## config.mk

```make
export PLATFORM = ihp-sg13g2
export DESIGN_NAME = multicycle_controller
export DESIGN_NICKNAME = d
export VERILOG_FILES = /design/src/rtl/multicycle_controller_pkg.sv /design/src/rtl/mctrl_alu_decode.sv /design/src/rtl/multicycle_controller.sv
export SDC_FILE = /design/constraint.sdc
export NUM_CORES = 1
export LEC_CHECK = 0
export BUFFER_PORTS_ARGS = -buffer_cell sg13g2_buf_4
export CAP_MARGIN = 15
export CORE_ASPECT_RATIO = 0.9
export CORE_MARGIN = 20
export CORE_UTILIZATION = 48
export CTS_CLUSTER_SIZE = 7
export DETAILED_ROUTE_END_ITERATION = 16
export PLACE_DENSITY_LB_ADDON = 0.05
export SLEW_MARGIN = 20
export SYNTH_ARGS = -nofsm -noshare
export SYNTH_HDL_FRONTEND = slang
export SYNTH_SLANG_ARGS = --single-unit
export TNS_END_PERCENT = 30
```

## constraint.sdc

```tcl
create_clock -name clock -period 3.7 [get_ports clock]
set_input_delay 0.555 -clock clock [delete_from_list [all_inputs] [get_ports clock]]
set_output_delay 0.555 -clock clock [all_outputs]
set_load 0.01 [all_outputs]
```

## src/rtl/multicycle_controller_pkg.sv

```systemverilog
// Shared constants for the multicycle MIPS controller: state encodings, opcode/funct
// values, ALU control codes and datapath mux select codes.
package multicycle_controller_pkg;

  typedef enum logic [3:0] {
    S_FETCH     = 4'd0,
    S_DECODE    = 4'd1,
    S_MEM_ADDR  = 4'd2,
    S_MEM_READ  = 4'd3,
    S_MEM_WB    = 4'd4,
    S_MEM_WRITE = 4'd5,
    S_EXECUTE   = 4'd6,
    S_ALU_WB    = 4'd7,
    S_BRANCH    = 4'd8,
    S_JUMP      = 4'd9,
    S_ERROR     = 4'd10
  } state_t;

  localparam logic [5:0] OP_RTYPE = 6'd0;
  localparam logic [5:0] OP_J     = 6'd2;
  localparam logic [5:0] OP_BEQ   = 6'd4;
  localparam logic [5:0] OP_LW    = 6'd35;
  localparam logic [5:0] OP_SW    = 6'd43;

  localparam logic [5:0] FN_ADD = 6'd32;
  localparam logic [5:0] FN_SUB = 6'd34;
  localparam logic [5:0] FN_AND = 6'd36;
  localparam logic [5:0] FN_OR  = 6'd37;
  localparam logic [5:0] FN_SLT = 6'd42;

  localparam logic [3:0] ALU_AND = 4'b0000;
  localparam logic [3:0] ALU_OR  = 4'b0001;
  localparam logic [3:0] ALU_ADD = 4'b0010;
  localparam logic [3:0] ALU_SUB = 4'b0110;
  localparam logic [3:0] ALU_SLT = 4'b0111;

  localparam logic [1:0] SRCB_REGB   = 2'b00;
  localparam logic [1:0] SRCB_FOUR   = 2'b01;
  localparam logic [1:0] SRCB_IMM    = 2'b10;
  localparam logic [1:0] SRCB_IMM_SH = 2'b11;

  localparam logic [1:0] PCSRC_ALU    = 2'b00;
  localparam logic [1:0] PCSRC_ALUOUT = 2'b01;
  localparam logic [1:0] PCSRC_JUMP   = 2'b10;

  // States that wait on the memory ready handshake.
  function automatic logic is_mem_state(input state_t s);
    return (s == S_FETCH) || (s == S_MEM_READ) || (s == S_MEM_WRITE);
  endfunction

endpackage

```

## src/rtl/mctrl_alu_decode.sv

```systemverilog
// R-type funct field to ALU control decoder; flags unsupported funct codes.
module mctrl_alu_decode
  import multicycle_controller_pkg::*;
(
  input  logic [5:0] i_funct,
  output logic [3:0] o_alu_control,
  output logic       o_funct_valid
);

  always_comb begin
    o_alu_control = ALU_AND;
    o_funct_valid = 1'b1;
    case (i_funct)
      FN_ADD:  o_alu_control = ALU_ADD;
      FN_SUB:  o_alu_control = ALU_SUB;
      FN_AND:  o_alu_control = ALU_AND;
      FN_OR:   o_alu_control = ALU_OR;
      FN_SLT:  o_alu_control = ALU_SLT;
      default: o_funct_valid = 1'b0;
    endcase
  end

endmodule

```

## src/rtl/multicycle_controller.sv

```systemverilog
// Multicycle MIPS sequencer with memory-ready stretching, timeout to ERROR and
// optional performance counters (enabled by defining MCTRL_PERF_EN).
module multicycle_controller
  import multicycle_controller_pkg::*;
#(
  parameter int unsigned MEM_TIMEOUT = 15,
  parameter int unsigned CNT_W       = 32
) (
  input  logic             clock,
  input  logic             reset,
  input  logic [5:0]       opcode,
  input  logic [5:0]       funct,
  input  logic             zero,
  input  logic             mem_ready,
  output logic             pc_write,
  output logic             iord,
  output logic             mem_ren,
  output logic             mem_wen,
  output logic             ir_write,
  output logic             reg_dst,
  output logic             mem_to_reg,
  output logic             reg_write,
  output logic             alu_src_a,
  output logic [1:0]       alu_src_b,
  output logic [3:0]       alu_control,
  output logic [1:0]       pc_source,
  output logic [3:0]       state,
  output logic             illegal,
  output logic [CNT_W-1:0] cycle_count,
  output logic [CNT_W-1:0] instr_count
);

  localparam int unsigned WAIT_W = $clog2(MEM_TIMEOUT + 2);

  state_t            r_state;
  state_t            w_next;
  logic [WAIT_W-1:0] r_wait_cnt;
  logic              r_illegal;
  logic              w_timeout;
  logic [3:0]        w_alu_ctrl;
  logic              w_funct_valid;
  logic              w_pc_write;
  logic              w_ir_write;
  logic              w_reg_write;
  logic              w_mem_wen;

  mctrl_alu_decode u_alu_decode (
    .i_funct       (funct),
    .o_alu_control (w_alu_ctrl),
    .o_funct_valid (w_funct_valid)
  );

  assign w_timeout = (r_wait_cnt == WAIT_W'(MEM_TIMEOUT));

  always_ff @(posedge clock or negedge reset) begin
    if (!reset) r_state <= S_FETCH;
    else        r_state <= w_next;
  end

  always_comb begin
    w_next = r_state;
    case (r_state)
      S_FETCH: begin
        if (mem_ready)      w_next = S_DECODE;
        else if (w_timeout) w_next = S_ERROR;
      end
      S_DECODE: begin
        case (opcode)
          OP_LW, OP_SW: w_next = S_MEM_ADDR;
          OP_RTYPE:     w_next = S_EXECUTE;
          OP_BEQ:       w_next = S_BRANCH;
          OP_J:         w_next = S_JUMP;
          default:      w_next = S_ERROR;
        endcase
      end
      S_MEM_ADDR:  w_next = (opcode == OP_LW) ? S_MEM_READ : S_MEM_WRITE;
      S_MEM_READ: begin
        if (mem_ready)      w_next = S_MEM_WB;
        else if (w_timeout) w_next = S_ERROR;
      end
      S_MEM_WB:    w_next = S_FETCH;
      S_MEM_WRITE: begin
        if (mem_ready)      w_next = S_FETCH;
        else if (w_timeout) w_next = S_ERROR;
      end
      S_EXECUTE:   w_next = w_funct_valid ? S_ALU_WB : S_ERROR;
      S_ALU_WB:    w_next = S_FETCH;
      S_BRANCH:    w_next = S_FETCH;
      S_JUMP:      w_next = S_FETCH;
      S_ERROR:     w_next = S_ERROR;
      default:     w_next = S_ERROR;
    endcase
  end

  always_comb begin
    w_pc_write  = 1'b0;
    w_ir_write  = 1'b0;
    w_reg_write = 1'b0;
    w_mem_wen   = 1'b0;
    iord        = 1'b0;
    mem_ren     = 1'b0;
    reg_dst     = 1'b0;
    mem_to_reg  = 1'b0;
    alu_src_a   = 1'b0;
    alu_src_b   = SRCB_REGB;
    alu_control = ALU_AND;
    pc_source   = PCSRC_ALU;
    case (r_state)
      S_FETCH: begin
        mem_ren     = 1'b1;
        alu_src_b   = SRCB_FOUR;
        alu_control = ALU_ADD;
        w_ir_write  = mem_ready;
        w_pc_write  = mem_ready;
      end
      S_DECODE: begin
        alu_src_b   = SRCB_IMM_SH;
        alu_control = ALU_ADD;
      end
      S_MEM_ADDR: begin
        alu_src_a   = 1'b1;
        alu_src_b   = SRCB_IMM;
        alu_control = ALU_ADD;
      end
      S_MEM_READ: begin
        mem_ren = 1'b1;
        iord    = 1'b1;
      end
      S_MEM_WB: begin
        w_reg_write = 1'b1;
        mem_to_reg  = 1'b1;
      end
      S_MEM_WRITE: begin
        w_mem_wen = 1'b1;
        iord      = 1'b1;
      end
      S_EXECUTE: begin
        alu_src_a   = 1'b1;
        alu_control = w_alu_ctrl;
      end
      S_ALU_WB: begin
        w_reg_write = 1'b1;
        reg_dst     = 1'b1;
      end
      S_BRANCH: begin
        alu_src_a   = 1'b1;
        alu_control = ALU_SUB;
        pc_source   = PCSRC_ALUOUT;
        w_pc_write  = zero;
      end
      S_JUMP: begin
        pc_source  = PCSRC_JUMP;
        w_pc_write = 1'b1;
      end
      default: ;
    endcase
  end

  // Architectural write strobes are masked by reset so an async reset
  // mid-instruction cannot leak a partial write.
  assign pc_write  = w_pc_write  & reset;
  assign ir_write  = w_ir_write  & reset;
  assign reg_write = w_reg_write & reset;
  assign mem_wen   = w_mem_wen   & reset;
  assign state     = r_state;
  assign illegal   = r_illegal;

  always_ff @(posedge clock or negedge reset) begin
    if (!reset)                                      r_wait_cnt <= '0;
    else if (w_next != r_state)                      r_wait_cnt <= '0;
    else if (is_mem_state(r_state) && !mem_ready)    r_wait_cnt <= r_wait_cnt + WAIT_W'(1);
  end

  always_ff @(posedge clock or negedge reset) begin
    if (!reset)                  r_illegal <= 1'b0;
    else if (w_next == S_ERROR)  r_illegal <= 1'b1;
  end

`ifdef MCTRL_PERF_EN
  logic [CNT_W-1:0] r_cycle_cnt;
  logic [CNT_W-1:0] r_instr_cnt;

  always_ff @(posedge clock or negedge reset) begin
    if (!reset) begin
      r_cycle_cnt <= '0;
      r_instr_cnt <= '0;
    end else begin
      if (r_state != S_ERROR && r_cycle_cnt != '1)
        r_cycle_cnt <= r_cycle_cnt + CNT_W'(1);
      if (w_next == S_FETCH && r_state != S_FETCH && r_instr_cnt != '1)
        r_instr_cnt <= r_instr_cnt + CNT_W'(1);
    end
  end

  assign cycle_count = r_cycle_cnt;
  assign instr_count = r_instr_cnt;
`else
  assign cycle_count = '0;
  assign instr_count = '0;
`endif

endmodule

```

==> results of run 1 <==
==> cell type report <==
| cell class | count | share of cell area |
|---|---|---|
| flip-flops and latches | 10 | 0.174 |
| inverters | 6 | 0.0116 |
| repair buffers | 45 | 0.209 |
| multi-input cells | 124 | 0.422 |
| clock buffers | 3 | 0.0155 |
| tie cells | 65 | 0.168 |
==> routing by layer <==
metal | vias up | track usage | part of all wire
Metal5 | - | 0 | 0
Metal4 | 0 | 0 | 0.016
Metal3 | 24 | 0.128 | 0.50
Metal2 | 582 | 0.173 | 0.49
Metal1 | 669 | - | -
==> cells by family (layout without fill, tap and decap cells) <==
group	Yosys count	in the layout	share of synthesized area
flip-flops	10	10	0.217
buffers and inverters	77	54	0.254
AND/OR/NAND/NOR	87	87	0.349
other	1	65	0.00321
XOR/XNOR	8	8	0.0514
AO/OA/AOI/OAI	29	29	0.126
==> registers in the layout, indices dropped and copies added (netlist names) <==
signal and count:
state 4, r_wait_cnt 5, illegal 1
==> path summary, 6_finish.rpt <==
path / slack (ns) / endpoint / depth (start not counted)
worst max-delay path: 1.82 / alu_control[2] / 6
worst min-delay path: 0.30 / illegal$_DFFE_PN0P_ / 1
worst max register to register: 2.06 / r_wait_cnt[3]$_DFFE_PN0P_ / 7
worst min register to register: 0.30 / illegal$_DFFE_PN0P_ / 1
max in group asynchronous: 2.84 / r_wait_cnt[2]$_DFFE_PN0P_ / 2
min in group asynchronous: 0.58 / r_wait_cnt[0]$_DFFE_PN0P_ / 1
==> critical path, stage by stage, from the launching register on <==
cell and delay (ns):
dfrbpq_1 0.24, buf_1 0.16, nor2b_1 0.19, nor2b_1 0.21
nand4_1 0.19, nand2b_1 0.07, buf_4 0.10
==> power by group through the flow <==
stage / Combinational (mW) / Clock [mW] / Sequential [mW]
after detailed placement: 0.0324 / 0 / 0.143
after CTS: 0.0325 / 0.0522 / 0.141
after global routing: 0.0417 / 0.0559 / 0.141
after global placement: 0.0318 / 0 / 0.143
after floorplan: 0.0325 / 0 / 0.143
final: 0.0367 / 0.0506 / 0.141
==> cell usage in the layout (no fill, tap or decap) <==
cell / count
nor2b_1: 7
nand2_1: 11
nor3_1: 15
tielo: 65
nand3b_1: 2
a21oi_1: 4
nor4_1: 3
xor2_1: 2
and2_1: 4
nand2b_1: 6
a22oi_1: 4
a221oi_1: 2
or3_1: 1
xnor2_1: 6
inv_1: 6
buf_4: 39
and4_1: 1
o21ai_1: 18
nand4_1: 6
nor2_1: 20
or2_1: 4
a21o_1: 1
dfrbpq_1: 10
and3_1: 4
nand3_1: 2
nor3_2: 1
buf_1: 9
==> impl_metrics.tcl, run 1 <==
set metrics [dict create \
    outcome "complete, no violations" \
    p_comb_frac 0.160 \
    drv_cap 0 \
    taps 0 \
    post_drt_wl_per_cell_um 25.0 \
    synth_top_flop_cell "dfrbpq_1" \
    cts-root-buf "buf_4" \
    design.core.area_um2 4350 \
    die_area_um2 11800 \
    synth_area_um2 2260 \
    wl_metal2_mm 3.08 \
    grt_pass1_vias 1365 \
    post-route-util 0.646 \
    yosysUniqueCellTypes 29 \
    drt_pass1_iterations 4 \
    nets 271 \
    intPower_mw 0.182 \
    cts.htree.levels 1 \
    clkLatencyLatePin_ns 0.17 \
    whs_ns 0.301 \
    antenna_found_initial 0 \
    finalWorstPathRequiredPeriod_ns 1.88 \
    timing.fmax_ghz 0.531 \
    multiInputGateArea_um2 1190 \
    tritoncts "built" \
    vias 1275 \
    setup-tns-final_ns 0 \
    dp_slack_ns 1.85 \
    ys_seq_elements 10 \
    period_share 0.509 \
    row_count 16 \
    die_w_um 112 \
    crit_arrival_ns 1.33 \
    relSlewSlack 0.873 \
    synth_area_leaders "buf_1 (22%), dfrbpq_1 (22%), o21ai_1 (7.2%)" \
    globalRouteOverflowTotal 0 \
    finalHoldViolations 0 \
    post_dp_cell_area_um2 2770 \
    setup_ws_ns 1.82 \
    syn_to_final_growth_pct 24.6 \
    setup_viol 0 \
    routabilityCongestion 0.561 \
    tightest_slew_ns 0.319 \
    boundaryPins 102 \
    p_clk_frac 0.222 \
    wirelength_mm 6.31 \
    hold_path_class "reg2reg" \
    vias_per_cell 5.04 \
    initial_core_util 0.519 \
    total_power_mw 0.229 \
    synth_largest_area_cell "buf_1" \
    r2r_start "state[0]$_DFF_PN0_" \
    area.sequential_um2 490 \
    end_kind "output port" \
    cts_resized 0 \
    p_per_area_nw_per_um2 81.2 \
    vdd_ir_drop_max_v 0.00144 \
    crit_required_ns 3.14 \
    cts_made_buffers 3 \
    synth_commonest_cells "buf_1 (68), nor2_1 (20), o21ai_1 (18), nor3_1 (15), nand2_1 (11)" \
    finalInstanceArea_um2 2810 \
    grt_max_degree 9 \
    hold_buffers 0 \
    dr_wl_metal3_mm 3.13 \
    clock-sinks 10 \
    synth_top_area_share 0.218 \
    avgSynthCellArea_um2 10.7 \
    clk_pin_slew_worst_paths_ns 0.04 \
    drc 0 \
    sw_frac_of_total 0.204 \
    worst-path-max-fanout 6 \
    wl_metal4_um 98 \
    switchingPower_mw 0.0465 \
    grt_pass1_wl_mm 9.35 \
    seqPwrFrac 0.618 \
    synthCells 212 \
    diodes 0 \
    postCtsSetupRepairBufs 0 \
    crit_start "state[1]$_DFF_PN0_" \
    synthMostInstantiatedCell "buf_1" \
    drive_gt1_frac 0.158 \
    fin_skew_ns 0.00183 \
    seq_area_frac_synth 0.217 \
    yosys_warnings 1 \
    clockBufferDepth 2 \
    io_buffers 36 \
    maxSlewViolCount 0 \
    postRouteAntennaNets 0 \
    start_kind "flop" \
    fin_cells 253 \
    hp-start "illegal$_DFFE_PN0P_" \
    power.leakage_nw 104 \
    rsz0062_at_grt "no" \
    grtUsageTotal 0.0739 \
    drt_iter0_drc 129 \
    nFillCells 267 \
    dp_hpwl_mm 5.67 \
    drv_fanout 0 \
    die-height_um 105 \
    criticalPathCategory "reg2out" \
    place_inst 250 \
]
Power figures use the tool's default switching activity.
==> run 2: changes to the inputs <==
Settings changed: ABC_AREA set to 1, CORE_UTILIZATION 48 to 40.
Clock period 3.7 ns to 1.6 ns, I/O delays scaled along.
==> run 2 against run 1 <==
Compared with the run above:
- wire length fell by 7.7%
- critical path depth fell by 1
- clock skew fell by 0.00077 ns
- synthesized cell count rose by 8.5%
- clock power rose by 130%
- total power rose to 6.7 times the previous value
- largest power group is now combinational cells
==> impl_metrics.tcl, run 2 <==
set metrics [dict create \
    drv_fanout 0 \
    synthMostInstantiatedCell "buf_1" \
    maxSlewViolCount 0 \
    nets 287 \
    routabilityCongestion 0.551 \
    cts-root-buf "buf_4" \
    grtUsagemetal2 0.118 \
    crit_arrival_ns 1.17 \
    use_metal4 0 \
    tightest_slew_ns 0.238 \
    vias 1210 \
    globalRouteOverflowTotal 0 \
    start_kind "flop" \
    postRouteAntennaNets 0 \
    synth_area_um2 2250 \
    worst-path-max-fanout 8 \
    yosysUniqueCellTypes 22 \
    postCtsSetupRepairBufs 0 \
    timing.fmax_ghz 0.709 \
    synth_largest_area_cell "dfrbpq_1" \
    hold_buffers 0 \
    outcome "complete, no violations" \
    finalWorstPathRequiredPeriod_ns 1.41 \
    row_count 18 \
    setup_viol 0 \
    drive_gt1_frac 0.227 \
    ys_seq_elements 10 \
    dr_wl_metal3_mm 3.36 \
    slowest_delay_ns 0.29 \
    path_cells "nand2_1 -> nor2_2 -> nand3_1 -> o21ai_1 -> buf_4" \
    total_power_mw 1.52 \
    power.leakage_nw 168 \
    drt_iter0_drc 29 \
    vdd_ir_drop_max_v 0.0201 \
    setup-tns-final_ns 0 \
    period_share 0.881 \
    avgSynthCellArea_um2 9.77 \
    boundaryPins 102 \
    hold_path_class "in2async" \
    cts_made_buffers 3 \
    diodes 0 \
    drv_cap 0 \
    dp_hpwl_mm 5.19 \
    cts_resized 0 \
    fin_cells 269 \
    grt_max_degree 9 \
    grt_pass1_vias 1378 \
    wirelength_mm 5.83 \
    top_usage_layer "Metal3" \
    vias_per_cell 4.50 \
    die-height_um 111 \
    p_per_area_nw_per_um2 541 \
    clockBufferDepth 2 \
    tritoncts "built" \
    die_w_um 119 \
    synthCells 230 \
    finalHoldViolations 0 \
    clock-sinks 10 \
    crit_required_ns 1.36 \
    io_buffers 36 \
    post_drt_wl_per_cell_um 21.7 \
    end_kind "output port" \
    grtUsageTotal 0.0609 \
    synth_top_area_share 0.218 \
    yosys_warnings 1 \
    grt_pass1_wl_mm 8.89 \
    initial_core_util 0.420 \
    taps 0 \
    clk_pin_slew_worst_paths_ns 0.04 \
    regMostFlops "r_wait_cnt" \
    clkLatencyLatePin_ns 0.16 \
    cp.buffers_inverters 1 \
    synth_area_leaders "dfrbpq_1 (22%), buf_1 (21%), nor2_1 (11%)" \
    rsz0062_at_grt "no" \
    wl_metal2_mm 2.46 \
    whs_ns 0.273 \
    drc 0 \
    mostFrequentLayoutCells "tielo (65), buf_4 (39), nor2_1 (33)" \
    seq_area_frac_synth 0.218 \
    fin_skew_ns 0.00106 \
    layout_commonest_cell "tielo" \
    design.core.area_um2 5360 \
    wl_metal4_um 7 \
    synth_top_flop_cell "dfrbpq_1" \
    relSlewSlack 0.905 \
    largest_register_ffs 5 \
    cpMaxStageDelayCell "dfrbpq_1" \
    grt_util_metal3 0.124 \
    antenna_found_initial 0 \
    die_area_um2 13200 \
    syn_to_final_growth_pct 25.2 \
    criticalPathCategory "reg2out" \
    cp_top_family "simple AND/OR/NAND/NOR gates" \
    drt_pass1_iterations 4 \
    synth_commonest_cells "buf_1 (65), nor2_1 (33), nand2_1 (27), inv_1 (18), nand3_1 (18)" \
    cts.htree.levels 1 \
    place_inst 266 \
]
-- run 2: cell type report --
cell class	instances	area (µm²)
fillers	347	2540
multi-input cells	129	1120
repair buffers	37	530
flip-flops and latches	10	490
tie cells	65	472
inverters	25	156
clock buffers	3	43.5
-- run 2: metrics by stage --
stage | setup slack [ns] | instance area (µm²) | util
detailed placement | 0.241 | 2770 | 0.517
global placement | 0.250 | 2770 | 0.517
floorplan | 0.440 | 2710 | -
finish | 0.190 | 2810 | 0.525
global route | 0.0332 | 2810 | 0.525
CTS | 0.171 | 2810 | 0.525
-- run 2: final timing paths --
kind | cells after the start | start | end | slack (ns)
max in group asynchronous | 2 | reset | r_wait_cnt[0]$_DFFE_PN0P_ | 1.10
worst min-delay path | 1 | reset | state[0]$_DFF_PN0_ | 0.27
worst max register to register | 9 | state[1]$_DFF_PN0_ | r_wait_cnt[0]$_DFFE_PN0P_ | 0.24
worst min register to register | 1 | illegal$_DFFE_PN0P_ | illegal$_DFFE_PN0P_ | 0.29
min in group clock | 1 | illegal$_DFFE_PN0P_ | illegal$_DFFE_PN0P_ | 0.29
worst max-delay path | 5 | state[1]$_DFF_PN0_ | alu_control[0] | 0.19
-- run 2: worst register-to-register path: cells and delay by family (launching register included) --
| kind | cells | stage delay, ns |
|---|---|---|
| simple gates | 9 | 0.96 |
| flops | 1 | 0.29 |
-- run 2: per-layer routing --
metal,vias to the layer above,share of wire
Metal5,-,0
Metal3,4,0.58
Metal2,539,0.42
Metal1,667,-
Metal4,0,0.0012
-- run 2: where the power goes --
group          switching [mW]  internal (mW)
registers              0.0719          0.418
logic                   0.510          0.405
clock network          0.0496         0.0686
total                   0.631          0.891
-- run 2: cells by family (layout without fill, tap and decap cells) --
logic type / Yosys count / in the layout / share of synthesized area
other cells: 1 / 65 / 0.00323
xor+xnor: 3 / 3 / 0.0194
flops: 10 / 10 / 0.218
buf+inv: 90 / 65 / 0.279
compound gates: 12 / 12 / 0.0500
simple gates: 114 / 114 / 0.430
